--- config.mk ---
export PLATFORM = asap7
export DESIGN_NAME = gray_codec_pipe
export DESIGN_NICKNAME = d
export VERILOG_FILES = /design/src/rtl/gray_codec_pkg.sv /design/src/rtl/gray_codec_pipe_stage.sv /design/src/rtl/gray_codec_pipe.sv
export SDC_FILE = /design/constraint.sdc
export NUM_CORES = 1
export LEC_CHECK = 0
export BUFFER_PORTS_ARGS = -buffer_cell BUFx2_ASAP7_75t_R
export CORE_MARGIN = 1
export CORE_UTILIZATION = 60
export CORNER = BC
export DETAILED_ROUTE_END_ITERATION = 7
export PLACE_DENSITY = 0.84
export RECOVER_POWER = 100
export REMOVE_ABC_BUFFERS = 1
export SETUP_SLACK_MARGIN = 10.0
export SKIP_LAST_GASP = 1
export SYNTH_ARGS = -nofsm -noshare
export SYNTH_HDL_FRONTEND = slang
export SYNTH_SLANG_ARGS = --single-unit
--- constraint.sdc ---
# times in ps, capacitances in fF
create_clock -name clk -period 550 [get_ports clk]
set_input_delay 0 -clock clk [delete_from_list [all_inputs] [get_ports clk]]
set_output_delay 0 -clock clk [all_outputs]
set_load 1 [all_outputs]
--- src/rtl/gray_codec_pkg.sv ---
// Shared types and Gray-code helper functions for the Gray codec pipeline.
// Latency: n/a (package, combinational helpers only).
// Backpressure: n/a.
package gray_codec_pkg;

    localparam int MODE_BITS = 2;
    // Helpers operate on a fixed wide word; callers zero-extend narrower operands.
    localparam int MAX_W     = 64;

    typedef enum logic [MODE_BITS-1:0] {
        MODE_B2G  = 2'b00,
        MODE_G2B  = 2'b01,
        MODE_GINC = 2'b10,
        MODE_RSVD = 2'b11
    } mode_e;

    // Adjacent-XOR encode; zero upper bits leave the low WIDTH bits correct.
    function automatic logic [MAX_W-1:0] bin2gray(input logic [MAX_W-1:0] b);
        return b ^ (b >> 1);
    endfunction

    // Prefix-XOR decode from the MSB down; zero upper bits contribute nothing.
    function automatic logic [MAX_W-1:0] gray2bin(input logic [MAX_W-1:0] g);
        logic [MAX_W-1:0] b;
        b[MAX_W-1] = g[MAX_W-1];
        for (int i = MAX_W - 2; i >= 0; i--) begin
            b[i] = b[i+1] ^ g[i];
        end
        return b;
    endfunction

endpackage

--- src/rtl/gray_codec_pipe_stage.sv ---
// Generic valid/ready register slice carrying a W-bit payload.
// Latency: 1 cycle from acceptance to downstream valid.
// Backpressure: up_rdy = !dn_vld | dn_rdy (combinational pass-through of dn_rdy).
module gray_pipe_stage #(
    parameter int W = 8
) (
    input  logic         clk,
    input  logic         rst,
    input  logic         up_vld,
    output logic         up_rdy,
    input  logic [W-1:0] up_dat,
    output logic         dn_vld,
    input  logic         dn_rdy,
    output logic [W-1:0] dn_dat
);

    // Slot can take a new word when empty or when its current word leaves this cycle.
    assign up_rdy = !dn_vld | dn_rdy;

    // Payload only loads on acceptance, so it stays frozen while stalled.
    always_ff @(posedge clk) begin
        if (rst) begin
            dn_vld <= 1'b0;
            dn_dat <= '0;
        end else if (up_rdy) begin
            dn_vld <= up_vld;
            if (up_vld) begin
                dn_dat <= up_dat;
            end
        end
    end

endmodule

--- src/rtl/gray_codec_pipe.sv ---
// Two-stage Gray codec: binary->Gray, Gray->binary and Gray increment per transaction.
// Latency: 2 cycles from input acceptance to out_valid, 1 result per cycle sustained.
// Backpressure: valid/ready; holds 2 transactions, out_ready feeds in_ready combinationally.
module gray_codec_pipe
    import gray_codec_pkg::*;
#(
    parameter int WIDTH  = 8,
    parameter int MODE_W = 2
) (
    input  logic              clk,
    input  logic              rst,
    input  logic              in_valid,
    output logic              in_ready,
    input  logic [MODE_W-1:0] in_mode,
    input  logic [WIDTH-1:0]  in_data,
    output logic              out_valid,
    input  logic              out_ready,
    output logic [WIDTH-1:0]  out_data,
    output logic [MODE_W-1:0] out_mode,
    output logic              out_err
);

    // S1 carries the mode plus the operand already in binary form where decoding is needed.
    typedef struct packed {
        mode_e            mode;
        logic [WIDTH-1:0] b;
    } s1_t;

    typedef struct packed {
        mode_e            mode;
        logic             err;
        logic [WIDTH-1:0] dat;
    } s2_t;

    s1_t              s1_nxt_dat;
    s1_t              s1_dat;
    s2_t              s2_nxt_dat;
    s2_t              s2_dat;
    logic             s1_vld;
    logic             s2_rdy;
    logic [WIDTH-1:0] ginc_n;

    // Stage 1 front end: decode Gray operands to binary, pass others through.
    always_comb begin
        s1_nxt_dat.mode = mode_e'(in_mode);
        s1_nxt_dat.b    = in_data;
        if (s1_nxt_dat.mode == MODE_G2B || s1_nxt_dat.mode == MODE_GINC) begin
            s1_nxt_dat.b = WIDTH'(gray2bin(MAX_W'(in_data)));
        end
    end

    gray_pipe_stage #(
        .W($bits(s1_t))
    ) u_s1 (
        .clk    (clk),
        .rst    (rst),
        .up_vld (in_valid),
        .up_rdy (in_ready),
        .up_dat (s1_nxt_dat),
        .dn_vld (s1_vld),
        .dn_rdy (s2_rdy),
        .dn_dat (s1_dat)
    );

    // Increment wraps modulo 2^WIDTH, so the all-ones binary value rolls to zero.
    assign ginc_n = s1_dat.b + WIDTH'(1);

    // Stage 2 front end: form the final result from the binary intermediate.
    always_comb begin
        s2_nxt_dat.mode = s1_dat.mode;
        s2_nxt_dat.err  = 1'b0;
        s2_nxt_dat.dat  = s1_dat.b;
        unique case (s1_dat.mode)
            MODE_B2G:  s2_nxt_dat.dat = WIDTH'(bin2gray(MAX_W'(s1_dat.b)));
            MODE_G2B:  s2_nxt_dat.dat = s1_dat.b;
            MODE_GINC: s2_nxt_dat.dat = WIDTH'(bin2gray(MAX_W'(ginc_n)));
            MODE_RSVD: s2_nxt_dat.err = 1'b1;
            default:   s2_nxt_dat.err = 1'b1;
        endcase
    end

    gray_pipe_stage #(
        .W($bits(s2_t))
    ) u_s2 (
        .clk    (clk),
        .rst    (rst),
        .up_vld (s1_vld),
        .up_rdy (s2_rdy),
        .up_dat (s2_nxt_dat),
        .dn_vld (out_valid),
        .dn_rdy (out_ready),
        .dn_dat (s2_dat)
    );

    assign out_data = s2_dat.dat;
    assign out_mode = MODE_W'(s2_dat.mode);
    assign out_err  = s2_dat.err;

endmodule

==> results of run 1 <==
==> metrics by stage <==
stage               hold slack (ps)  cells  power, mW  setup WS [ps]  instance area [um^2]
floorplan                     -5.27    150      0.113            340                  19.1
global placement               16.4    218      0.121            337                  22.2
detailed placement             16.5    218      0.122            332                  22.2
CTS                            1.38    238      0.151            336                  23.7
global route                  0.501    238      0.155            328                  23.6
finish                         1.70    238      0.151            330                  23.6
==> logic make-up (layout without fill, tap and decap cells) <==
kind of cell           after synthesis  after routing  synth area share, %
buffers and inverters               33             70                 9.30
AND/OR/NAND/NOR                     36             36                 16.7
XOR/XNOR                            14             14                 11.3
AO/OA/AOI/OAI                       53             53                 29.1
flip-flops                          23             23                 33.7
==> cells in the mapped netlist <==
master    count
AO21x1       20
BUFx2         7
AO221x1       2
AOI211x1      1
OR4x1         1
OR3x4         1
OA31x2        1
XNOR2x2       9
OA211x2      20
OR2x6         1
XOR2x2        5
OR3x1         3
OAI21x1       1
DFFHQNx1     23
NAND2x1      12
OR5x1         1
AND2x2        3
BUFx6f        2
AOI21x1       4
AND3x1        4
AO22x1        1
OA21x2        3
NOR2x1        8
OR2x2         2
INVx1        24
==> where the power goes <==
group	leakage (nW)	switching [mW]	internal, mW
combinational	10.6	0.0196	0.0284
clock	0.174	0.0184	0.00977
sequential	3.71	0.00558	0.0690
==> worst max-delay path, delay by kind of cell, from the launching register on <==
kind,cells,cell delay [ps]
flip-flops,1,59
AND/OR/NAND/NOR,2,74
AO/OA/AOI/OAI,4,86
==> state kept, by name (all words and copies together), names as in the netlist <==
register / cells
u_s2.dn_dat: 11
u_s1.dn_vld: 1
u_s2.dn_vld: 1
u_s1.dn_dat: 10
==> worst max-delay path by stage <==
| stage | from | endpoint | slack, ps | cells after the start |
|---|---|---|---|---|
| 4_1_cts | u_s1.dn_dat[9]$_SDFFE_PP0P_ | u_s2.dn_dat[6]$_SDFFE_PP0P_ | 336 | 6 |
| 2_1_floorplan | u_s1.dn_dat[9]$_SDFFE_PP0P_ | u_s2.dn_dat[6]$_SDFFE_PP0P_ | 340 | 6 |
| 3_3_place_gp | u_s1.dn_dat[9]$_SDFFE_PP0P_ | u_s2.dn_dat[6]$_SDFFE_PP0P_ | 337 | 6 |
| 5_1_grt | u_s1.dn_dat[9]$_SDFFE_PP0P_ | u_s2.dn_dat[6]$_SDFFE_PP0P_ | 328 | 6 |
| 3_5_place_dp | u_s1.dn_dat[9]$_SDFFE_PP0P_ | u_s2.dn_dat[6]$_SDFFE_PP0P_ | 332 | 6 |
| 6_report | u_s1.dn_dat[9]$_SDFFE_PP0P_ | u_s2.dn_dat[6]$_SDFFE_PP0P_ | 330 | 6 |
==> cell type report <==
cell class	instances	area, um^2	area share [%]
multi-input cells	103	11.3	47.8
flip-flops and latches	23	6.71	28.4
repair buffers	42	3.06	13.0
well taps	42	1.22	5.18
inverters	24	1.05	4.44
clock buffers	4	0.292	1.23
==> per-layer routing <==
metal  global-route usage [%]  share of wire, %
M5                       3.13               3.7
M4                       2.66                10
M7                          0                 0
M3                       16.4                53
M6                          0                 0
M2                       13.2                33
==> cells in the final DEF (no fill, tap or decap) <==
master,Yosys,routed
INVx1,24,24
OR5x1,1,1
DFFHQNx1,23,23
NOR2x1,8,8
NAND2x1,12,12
OR3x1,3,3
OR2x2,2,2
AOI21x1,4,4
OR2x4,0,1
OA21x2,3,3
OA31x2,1,1
AOI211x1,1,1
OR3x4,1,1
AO221x1,2,2
XNOR2x2,9,9
XOR2x2,5,5
BUFx2,7,46
AND3x1,4,4
OAI21x1,1,1
AO21x1,20,20
AND2x2,3,3
OA211x2,20,20
OR4x1,1,1
AO22x1,1,1
==> results.md, run 1 <==
* IO Count at 27
* Core Area at 32.5 um^2
* M2 WL at 108 um
* M4 routed WL at 33 um
* TritonCTS clock tree: built
* Post-DP HPWL at about 260 um
* Die ar. at between 60 and 70 um^2
* Mean Syn Cell Area at 0.125 um^2
* Final setup fails at 0
* Clock Latency Late Sink at 35 ps
* Hold_sp: out_ready
* Max_slew headroom at between 70% and 80%
* Number of antenna repair diodes at 0
* Maximum vdd drop at 3580 uV
* DRC marker count from the first detailed-route iteration at 43
* Crit-path cells: OR5x1, OR2x4, OA211x2, AO21x1, AO221x1, OA211x2
* Gpl congestion at 0.487
* Status: completed
* Pre-Repair DR Iteration Count at 3
* Area Growth Syn to Fin at 18.7%
* Largest net degree at the start of global routing at 20
* Number of max-cap violations at 0
* Clock root cell: BUFx2
* Max FO, Critical Path at 8
* Yosys top cell area share at 33.7%
* HP Class: in2reg
* Nets at 211
* Avg WL per Cell at 1.37 um
* Largest stage delay on the critical path at around 60 ps
* Grt total ovfl at 0
* Count of cell types in the netlist at 25
* CP dominant cell by count: OA211x2
* Clock transition at path regs at 28 ps
* DRT Wirelength at 327 um
* Die Height at between 7 and 8 um
* Via count at 1424
* Critical path data arrival time at around 250 ps
* R2R setup slack at 330 ps
* Fillers at between 150 and 200
* FF-to-FF Start: u_s1.dn_dat[9]$_SDFFE_PP0P_
* Clock Skews at 3.03 ps
* Synth area leader: DFFHQNx1
* Worst R2R Path Depth at 6
* Number of synthesis warnings at 1
* Mapped Cells at 159
* Setup TNS at 0 ps
* FF+latch count, synth at 23
* Max Clk Rate at 4550 MHz
* LEAKAGE at 14.4 nW
* Post-DRT Antenna Nets at 0
* Min-Delay Path Depth at 4
* Post-synthesis sequential area ratio at around 34%
* GRT Total Usage at 7.29%
* Num CTS Buffers at 3
* Htree depth at 1
* Hold buffer count at CTS at 16
* Vias/cell at 5.98
* Fin util at 72.8%
* Critical-path top delay cell: DFFHQNx1
* WP data required at between 500 and 600 ps
* Cell row count at 21
* Slew @ Worst Pin at roughly 74 ps
* Drt drc at 0
* RSZ-0062 raised after global routing: no
* WS Path Type: reg2reg
* Critical Path Source Type: flop
* Worst setup EP type: flop
* Final Hold Fails at 0
* Crit share post-route at 40.0%
* Starting Density at 61.4%
* Syn Std Cell Area at 19.9 um^2
* Clk sinks at 23
* Power Dens Cells at 6380 mW/mm^2
* Area contributors post-synth: DFFHQNx1 (34%), OA211x2 (12%), AO21x1 (8.8%), XNOR2x2 (7.2%), INVx1 (5.3%)
* First-pass GRT wire length at 569 um
* Post_cts resized at 0
* M3 WL at 172 um
* Minimum clock period at 220 ps
* Die X at 7.76 um
* Post CTS Setup Buffer Count at 0
* Share of cells above drive strength 1 at 46.4%
* Hold Path Sink: u_s2.dn_vld$_SDFFE_PP0P_
* Final-report max-slew violation count at 0
* Deepest clock path buffer count at 2
* Worst r2r dst: u_s2.dn_dat[6]$_SDFFE_PP0P_
* Vias in the first global route at 1388
* I/O Buffers at 26
Power figures use the tool's default switching activity.
==> inputs of run 2 (changes only) <==
--- a/config.mk
+++ b/config.mk
@@ -7,10 +7,10 @@
 export LEC_CHECK = 0
 export BUFFER_PORTS_ARGS = -buffer_cell BUFx2_ASAP7_75t_R
 export CORE_MARGIN = 1
-export CORE_UTILIZATION = 60
+export CORE_UTILIZATION = 56
 export CORNER = BC
 export DETAILED_ROUTE_END_ITERATION = 7
-export PLACE_DENSITY = 0.84
+export PLACE_DENSITY = 0.79
 export RECOVER_POWER = 100
 export REMOVE_ABC_BUFFERS = 1
 export SETUP_SLACK_MARGIN = 10.0
==> constraint.sdc (replaced) <==
# times in ps, capacitances in fF
create_clock -name clk -period 230 [get_ports clk]
set_input_delay 0 -clock clk [delete_from_list [all_inputs] [get_ports clk]]
set_output_delay 0 -clock clk [all_outputs]
set_load 1 [all_outputs]
==> run 2 against run 1 <==
Worst setup slack lost 300 ps. Critical path depth did not move. Critical path type unchanged. Largest cell class unchanged. Die area is 5.3% higher.
==> results.md, run 2 (synthesized netlist as in run 1, its figures left out) <==
* Status: completed (unchanged)
* Critical Path Source Type: flop (unchanged)
* Worst R2R Path Depth at 6 (unchanged)
* Gpl congestion at 0.480 (was 0.487)
* Largest net degree at the start of global routing at 20 (unchanged)
* Minimum clock period at 198 ps (was 220 ps)
* Die X at 7.96 um (was 7.76 um)
* Maximum vdd drop at 8290 uV (was 3580 uV)
* Drt drc at 0 (unchanged)
* Pre-Repair DR Iteration Count at 3 (unchanged)
* R2R setup slack at 32 ps (was 330 ps)
* Number of max-cap violations at 0 (unchanged)
* Largest stage delay on the critical path at 46 ps (was 59 ps)
* Starting Density at 59.7% (was 61.4%)
* Num CTS Buffers at 3 (unchanged)
* CP dominant cell by count: OA211x2 (unchanged)
* DRC marker count from the first detailed-route iteration at 20 (was 43)
* M4 routed WL at 22 um (was 33 um)
* Number of antenna repair diodes at 0 (unchanged)
* Power Dens Cells at 15200 mW/mm^2 (was 6380 mW/mm^2)
* Max reg flops at 11 (unchanged)
* Clock root cell: BUFx2 (unchanged)
* I/O Buffers at 26 (unchanged)
* M3 WL at 169 um (was 172 um)
* Max Clk Rate at 5050 MHz (was 4550 MHz)
* Die Height at 7.96 um (was 7.76 um)
* Reg with most FFs: u_s2.dn_dat (unchanged)
* HP Class: in2reg (unchanged)
* Clock Skews at 3.19 ps (was 3.03 ps)
* Area Growth Syn to Fin at 21.0% (was 18.7%)
* WHS at 1.94 ps (was 1.70 ps)
* M2 WL at 121 um (was 108 um)
* Vias in the first global route at 1346 (was 1388)
* GR Util M4 at 1.98% (was 2.66%)
* Final-report max-slew violation count at 0 (unchanged)
* Clock transition at path regs at 29 ps (was 28 ps)
* Post-DP HPWL at 258 um (was 262 um)
* IO Count at 27 (unchanged)
* Slew @ Worst Pin at 77.1 ps (was 74.1 ps)
* First-pass GRT wire length at 557 um (was 569 um)
* Vias/cell at 5.90 (was 5.98)
* Hold_sp: out_ready (unchanged)
* Worst setup EP type: flop (unchanged)
* Setup TNS at 0 ps (unchanged)
* WS Path Type: reg2reg (unchanged)
* GRT Total Usage at 6.94% (was 7.29%)
* Commonest non-fill, non-tap cell in the layout: BUFx2 (unchanged)
* Die ar. at 63.4 um^2 (was 60.2 um^2)
* Min-Delay Path Depth at 4 (unchanged)
* Hold Path Sink: u_s2.dn_vld$_SDFFE_PP0P_ (unchanged)
* Biggest regs: u_s2.dn_dat (11), u_s1.dn_dat (10) (unchanged)
* TritonCTS clock tree: built (unchanged)
* Final worst setup slack at 31.8 ps (was 330 ps)
* Via count at 1440 (was 1424)
* Max FO, Critical Path at 5 (was 8)
* Crit share post-route at 86.2% (was 40.0%)
* Grt total ovfl at 0 (unchanged)
* WP data required at 266 ps (was 585 ps)
* Final setup fails at 0 (unchanged)
* Max_slew headroom at 75.9% (was 76.9%)
* Cell row count at 21 (unchanged)
* Avg WL per Cell at 1.35 um (was 1.37 um)
* Htree depth at 1 (unchanged)
* Crit-path cells: OR5x1, OR2x4, OA211x2, AO21x1, AO221x1, OA211x2 (unchanged)
* DRT Wirelength at 329 um (was 327 um)
* Nets at 217 (was 211)
* Clock Latency Late Sink at 35 ps (about the same)
* Post_cts resized at 0 (unchanged)
* Final Hold Fails at 0 (unchanged)
* Deepest clock path buffer count at 2 (unchanged)
* FF-to-FF Start: u_s1.dn_dat[1]$_SDFFE_PP0P_ (was u_s1.dn_dat[9]$_SDFFE_PP0P_)
* M2 Use GR at 13.7% (was 13.2%)
* Share of cells above drive strength 1 at 48.0% (was 46.4%)
* LEAKAGE at 15.0 nW (was 14.4 nW)
* Critical-path top delay cell: DFFHQNx1 (unchanged)
* Clk sinks at 23 (unchanged)
* RSZ-0062 raised after global routing: no (unchanged)
* Core Area at 33.4 um^2 (was 32.5 um^2)
* Critical path data arrival time at 234 ps (was 255 ps)
* Top Usage Layer GRT: M3 (unchanged)
* Setup slack at placement at 32.0 ps (was 332 ps)
* Worst r2r dst: u_s2.dn_dat[6]$_SDFFE_PP0P_ (unchanged)
* Post-DRT Antenna Nets at 0 (unchanged)
* Commonest non-fill, non-tap cells in the layout: BUFx2 (50), INVx1 (24), DFFHQNx1 (23), AO21x1 (20), OA211x2 (20) (was BUFx2 (46), INVx1 (24), DFFHQNx1 (23), AO21x1 (20), OA211x2 (20))
* M3 Use GR at 14.9% (was 16.4%)
## run 2: area by class of cell
cell class / count / area (um^2)
Multi-Input combinational cell: 103 / 11.3
Sequential cell: 23 / 6.71
Tap cell: 42 / 1.22
Inverter: 24 / 1.05
Clock buffer: 4 / 0.292
Timing Repair Buffer: 48 / 3.53
Fill cell: 176 / 9.27
## run 2: report_power, final
part           internal [mW]  switching [mW]
clock                 0.0234          0.0449
sequential             0.165         0.00784
combinational         0.0709          0.0531
total                  0.259           0.106
## run 2: worst max-delay path by stage
stage	start	end	slack, ps
4_1_cts	u_s1.dn_dat[1]$_SDFFE_PP0P_	u_s2.dn_dat[6]$_SDFFE_PP0P_	37
5_1_grt	u_s1.dn_dat[1]$_SDFFE_PP0P_	u_s2.dn_dat[6]$_SDFFE_PP0P_	26
2_1_floorplan	u_s1.dn_dat[9]$_SDFFE_PP0P_	u_s2.dn_dat[6]$_SDFFE_PP0P_	20
3_5_place_dp	u_s1.dn_dat[1]$_SDFFE_PP0P_	u_s2.dn_dat[6]$_SDFFE_PP0P_	32
3_3_place_gp	u_s1.dn_dat[1]$_SDFFE_PP0P_	u_s2.dn_dat[6]$_SDFFE_PP0P_	34
6_report	u_s1.dn_dat[1]$_SDFFE_PP0P_	u_s2.dn_dat[6]$_SDFFE_PP0P_	32
## run 2: metrics by stage
stage	power, mW	instances	cell area (um^2)	utilization, %
global route	0.375	244	24.1	72.2
detailed placement	0.297	224	22.8	68.2
finish	0.365	244	24.1	72.2
floorplan	0.270	150	19.1	-
global placement	0.295	224	22.8	68.2
CTS	0.366	244	24.2	72.6
## run 2: what timing repair did
action	in CTS	in global routing
hold endpoints to repair	11	0
hold buffers	16	0
setup buffers	0	0
## run 2: critical path, delay by kind of cell, from the launching register on
family	cells	cell delay (ps)
AOI/OAI and AO/OA	4	84
and+or+nand+nor	2	68
DFF	1	46
## run 2: per-layer routing
layer	share of wire, %	vias to the layer above
M1	-	622
M2	37	752
M3	51	52
M4	6.7	14
M5	4.9	0
M6	0	0
M7	0	-
==> inputs of run 3 (changes only) <==
--- a/config.mk
+++ b/config.mk
@@ -10,7 +10,7 @@
 export CORE_UTILIZATION = 56
 export CORNER = BC
 export DETAILED_ROUTE_END_ITERATION = 7
-export PLACE_DENSITY = 0.79
+export PLACE_DENSITY = 0.81
 export RECOVER_POWER = 100
 export REMOVE_ABC_BUFFERS = 1
 export SETUP_SLACK_MARGIN = 10.0
==> run 3 against run 2 <==
Sequential share of layout area shrank 0.084 points. Sequential cell count stayed put. Fmax decreased by 0.65%. Clock skew is 0.64 ps lower. Final cell count grew 0.41%. Combinational power hardly changed. Global-route usage rose by 0.42 points.
==> results.md, run 3 (synthesized netlist as in run 1, its figures left out) <==
* Via count at 1452 (was 1440)
* Max Clk Rate at 5010 MHz (was 5050 MHz)
* CP dominant cell by count: OA211x2 (unchanged)
* Reg with most FFs: u_s2.dn_dat (unchanged)
* Status: completed (unchanged)
* Biggest regs: u_s2.dn_dat (11), u_s1.dn_dat (10) (unchanged)
* Clk sinks at 23 (unchanged)
* Starting Density at 59.7% (unchanged)
* Htree depth at 1 (unchanged)
* Crit share post-route at 86.7% (was 86.2%)
* Die X at 7.96 um (unchanged)
* Slew @ Worst Pin at 75.1 ps (was 77.1 ps)
* Commonest non-fill, non-tap cells in the layout: BUFx2 (51), INVx1 (24), DFFHQNx1 (23), AO21x1 (20), OA211x2 (20) (was BUFx2 (50), INVx1 (24), DFFHQNx1 (23), AO21x1 (20), OA211x2 (20))
* Maximum vdd drop at 9400 uV (was 8290 uV)
* Worst R2R Path Depth at 6 (unchanged)
* DRT Wirelength at 337 um (was 329 um)
* Die ar. at 63.4 um^2 (unchanged)
* LEAKAGE at 15.0 nW (about the same)
* Largest net degree at the start of global routing at 20 (unchanged)
* Largest stage delay on the critical path at 46 ps (about the same)
* Fin util at 72.4% (was 72.2%)
* Hold Path Sink: u_s2.dn_vld$_SDFFE_PP0P_ (unchanged)
* Minimum clock period at 199 ps (was 198 ps)
* TritonCTS clock tree: built (unchanged)
* Post-DP HPWL at 261 um (was 258 um)
* Commonest non-fill, non-tap cell in the layout: BUFx2 (unchanged)
* Drt drc at 0 (unchanged)
* WP data required at 265 ps (was 266 ps)
* Num CTS Buffers at 3 (unchanged)
* Clock Skews at 2.55 ps (was 3.19 ps)
* Pre-Repair DR Iteration Count at 3 (unchanged)
* Final Hold Fails at 0 (unchanged)
* GRT Total Usage at 7.37% (was 6.94%)
* Nets at 218 (was 217)
* Grt total ovfl at 0 (unchanged)
* Die Height at 7.96 um (unchanged)
* Final-report max-slew violation count at 0 (unchanged)
* I/O Buffers at 26 (unchanged)
* Post CTS Setup Buffer Count at 0 (unchanged)
* Fillers at 186 (was 176)
* WS Path Type: reg2reg (unchanged)
* Avg WL per Cell at 1.38 um (was 1.35 um)
* M4 routed WL at 28 um (was 22 um)
* Number of antenna repair diodes at 0 (unchanged)
* Placed insts at 224 (unchanged)
* FF-to-FF Start: u_s1.dn_dat[1]$_SDFFE_PP0P_ (unchanged)
* Share of cells above drive strength 1 at 48.3% (was 48.0%)
* Area Growth Syn to Fin at 21.4% (was 21.0%)
* Worst r2r dst: u_s2.dn_dat[6]$_SDFFE_PP0P_ (unchanged)
* M2 WL at 116 um (was 121 um)
* Deepest clock path buffer count at 2 (unchanged)
* RSZ-0062 raised after global routing: no (unchanged)
* Setup slack at placement at 31.7 ps (was 32.0 ps)
* Worst setup EP type: flop (unchanged)
* Min-Delay Path Depth at 4 (unchanged)
* Tot Pwr at 0.366 mW (was 0.365 mW)
* Core Area at 33.4 um^2 (unchanged)
* Clock transition at path regs at 28 ps (was 29 ps)
* Max_slew headroom at 76.5% (was 75.9%)
* Cell area after layout at 24.2 um^2 (was 24.1 um^2)
* Number of max-cap violations at 0 (unchanged)
* Vias in the first global route at 1442 (was 1346)
* Critical path data arrival time at 235 ps (was 234 ps)
* Clock root cell: BUFx2 (unchanged)
* Post-Layout Cell Count at 245 (was 244)
* IO Count at 27 (unchanged)
* Vias/cell at 5.93 (was 5.90)
* Max reg flops at 11 (unchanged)
* Max FO, Critical Path at 5 (unchanged)
* Post_cts resized at 0 (unchanged)
* M3 WL at 178 um (was 169 um)
* HP Class: in2reg (unchanged)
* Clock Latency Late Sink at 35 ps (about the same)
* WHS at 1.09 ps (was 1.94 ps)
* Gpl congestion at 0.485 (was 0.480)
* Hold buffer count at CTS at 16 (unchanged)
* Final setup fails at 0 (unchanged)
* Hold_sp: out_ready (unchanged)
* Setup TNS at 0 ps (unchanged)
* Final worst setup slack at 30.5 ps (was 31.8 ps)
* Critical Path Source Type: flop (unchanged)
* DRC marker count from the first detailed-route iteration at 35 (was 20)
* Post-DRT Antenna Nets at 0 (unchanged)
* Critical-path top delay cell: DFFHQNx1 (unchanged)
* Power Dens Cells at 15100 mW/mm^2 (was 15200 mW/mm^2)
* First-pass GRT wire length at 591 um (was 557 um)
* R2R setup slack at 31 ps (was 32 ps)
* Placed Instance Area at 22.8 um^2 (unchanged)
* Cell row count at 21 (unchanged)
* Crit-path cells: OR5x1, OR2x4, OA211x2, AO21x1, AO221x1, OA211x2 (unchanged)
## run 3: cell count changes in the layout (fill, tap and decap cells not counted), sizes merged
cell  previous run  this run
BUF             52        53
## run 3: worst max path at each step
| stage | start | endpoint | slack [ps] | cells past startpoint |
|---|---|---|---|---|
| 6_report | u_s1.dn_dat[1]$_SDFFE_PP0P_ | u_s2.dn_dat[6]$_SDFFE_PP0P_ | 31 | 6 |
| 5_1_grt | u_s1.dn_dat[1]$_SDFFE_PP0P_ | u_s2.dn_dat[6]$_SDFFE_PP0P_ | 25 | 6 |
| 4_1_cts | u_s1.dn_dat[1]$_SDFFE_PP0P_ | u_s2.dn_dat[6]$_SDFFE_PP0P_ | 35 | 6 |
| 3_5_place_dp | u_s1.dn_dat[1]$_SDFFE_PP0P_ | u_s2.dn_dat[6]$_SDFFE_PP0P_ | 32 | 6 |
| 3_3_place_gp | u_s1.dn_dat[1]$_SDFFE_PP0P_ | u_s2.dn_dat[6]$_SDFFE_PP0P_ | 34 | 6 |
| 2_1_floorplan | u_s1.dn_dat[9]$_SDFFE_PP0P_ | u_s2.dn_dat[6]$_SDFFE_PP0P_ | 20 | 6 |
## run 3: final cells by class
class | instances | area [um^2] | area share [%]
clock buffer | 4 | 0.292 | 1.21
multi-input combinational | 103 | 11.3 | 46.7
tap | 42 | 1.22 | 5.07
inverter | 24 | 1.05 | 4.34
timing repair buffer | 49 | 3.60 | 14.9
sequential | 23 | 6.71 | 27.7
## run 3: routing by layer
layer  GRT usage, %  up-vias  part of all wire, %
M7                0        -                    0
M6                0        0                    0
M5             3.40        0                  4.2
M4             2.19       13                  8.3
M3             16.3       68                   53
M2             13.9      747                   34
M1                -      624                    -
## run 3: where the power goes
group | total (mW) | internal (mW) | switching, mW
logic | 0.124 | 0.0712 | 0.0527
registers | 0.173 | 0.165 | 0.00794
clock network | 0.0689 | 0.0234 | 0.0456
## run 3: worst max-delay path, delay by kind of cell (launching register included)
kind,cells,cell delay [ps]
AOI/OAI and AO/OA,4,85
and+or+nand+nor,2,68
DFF,1,46
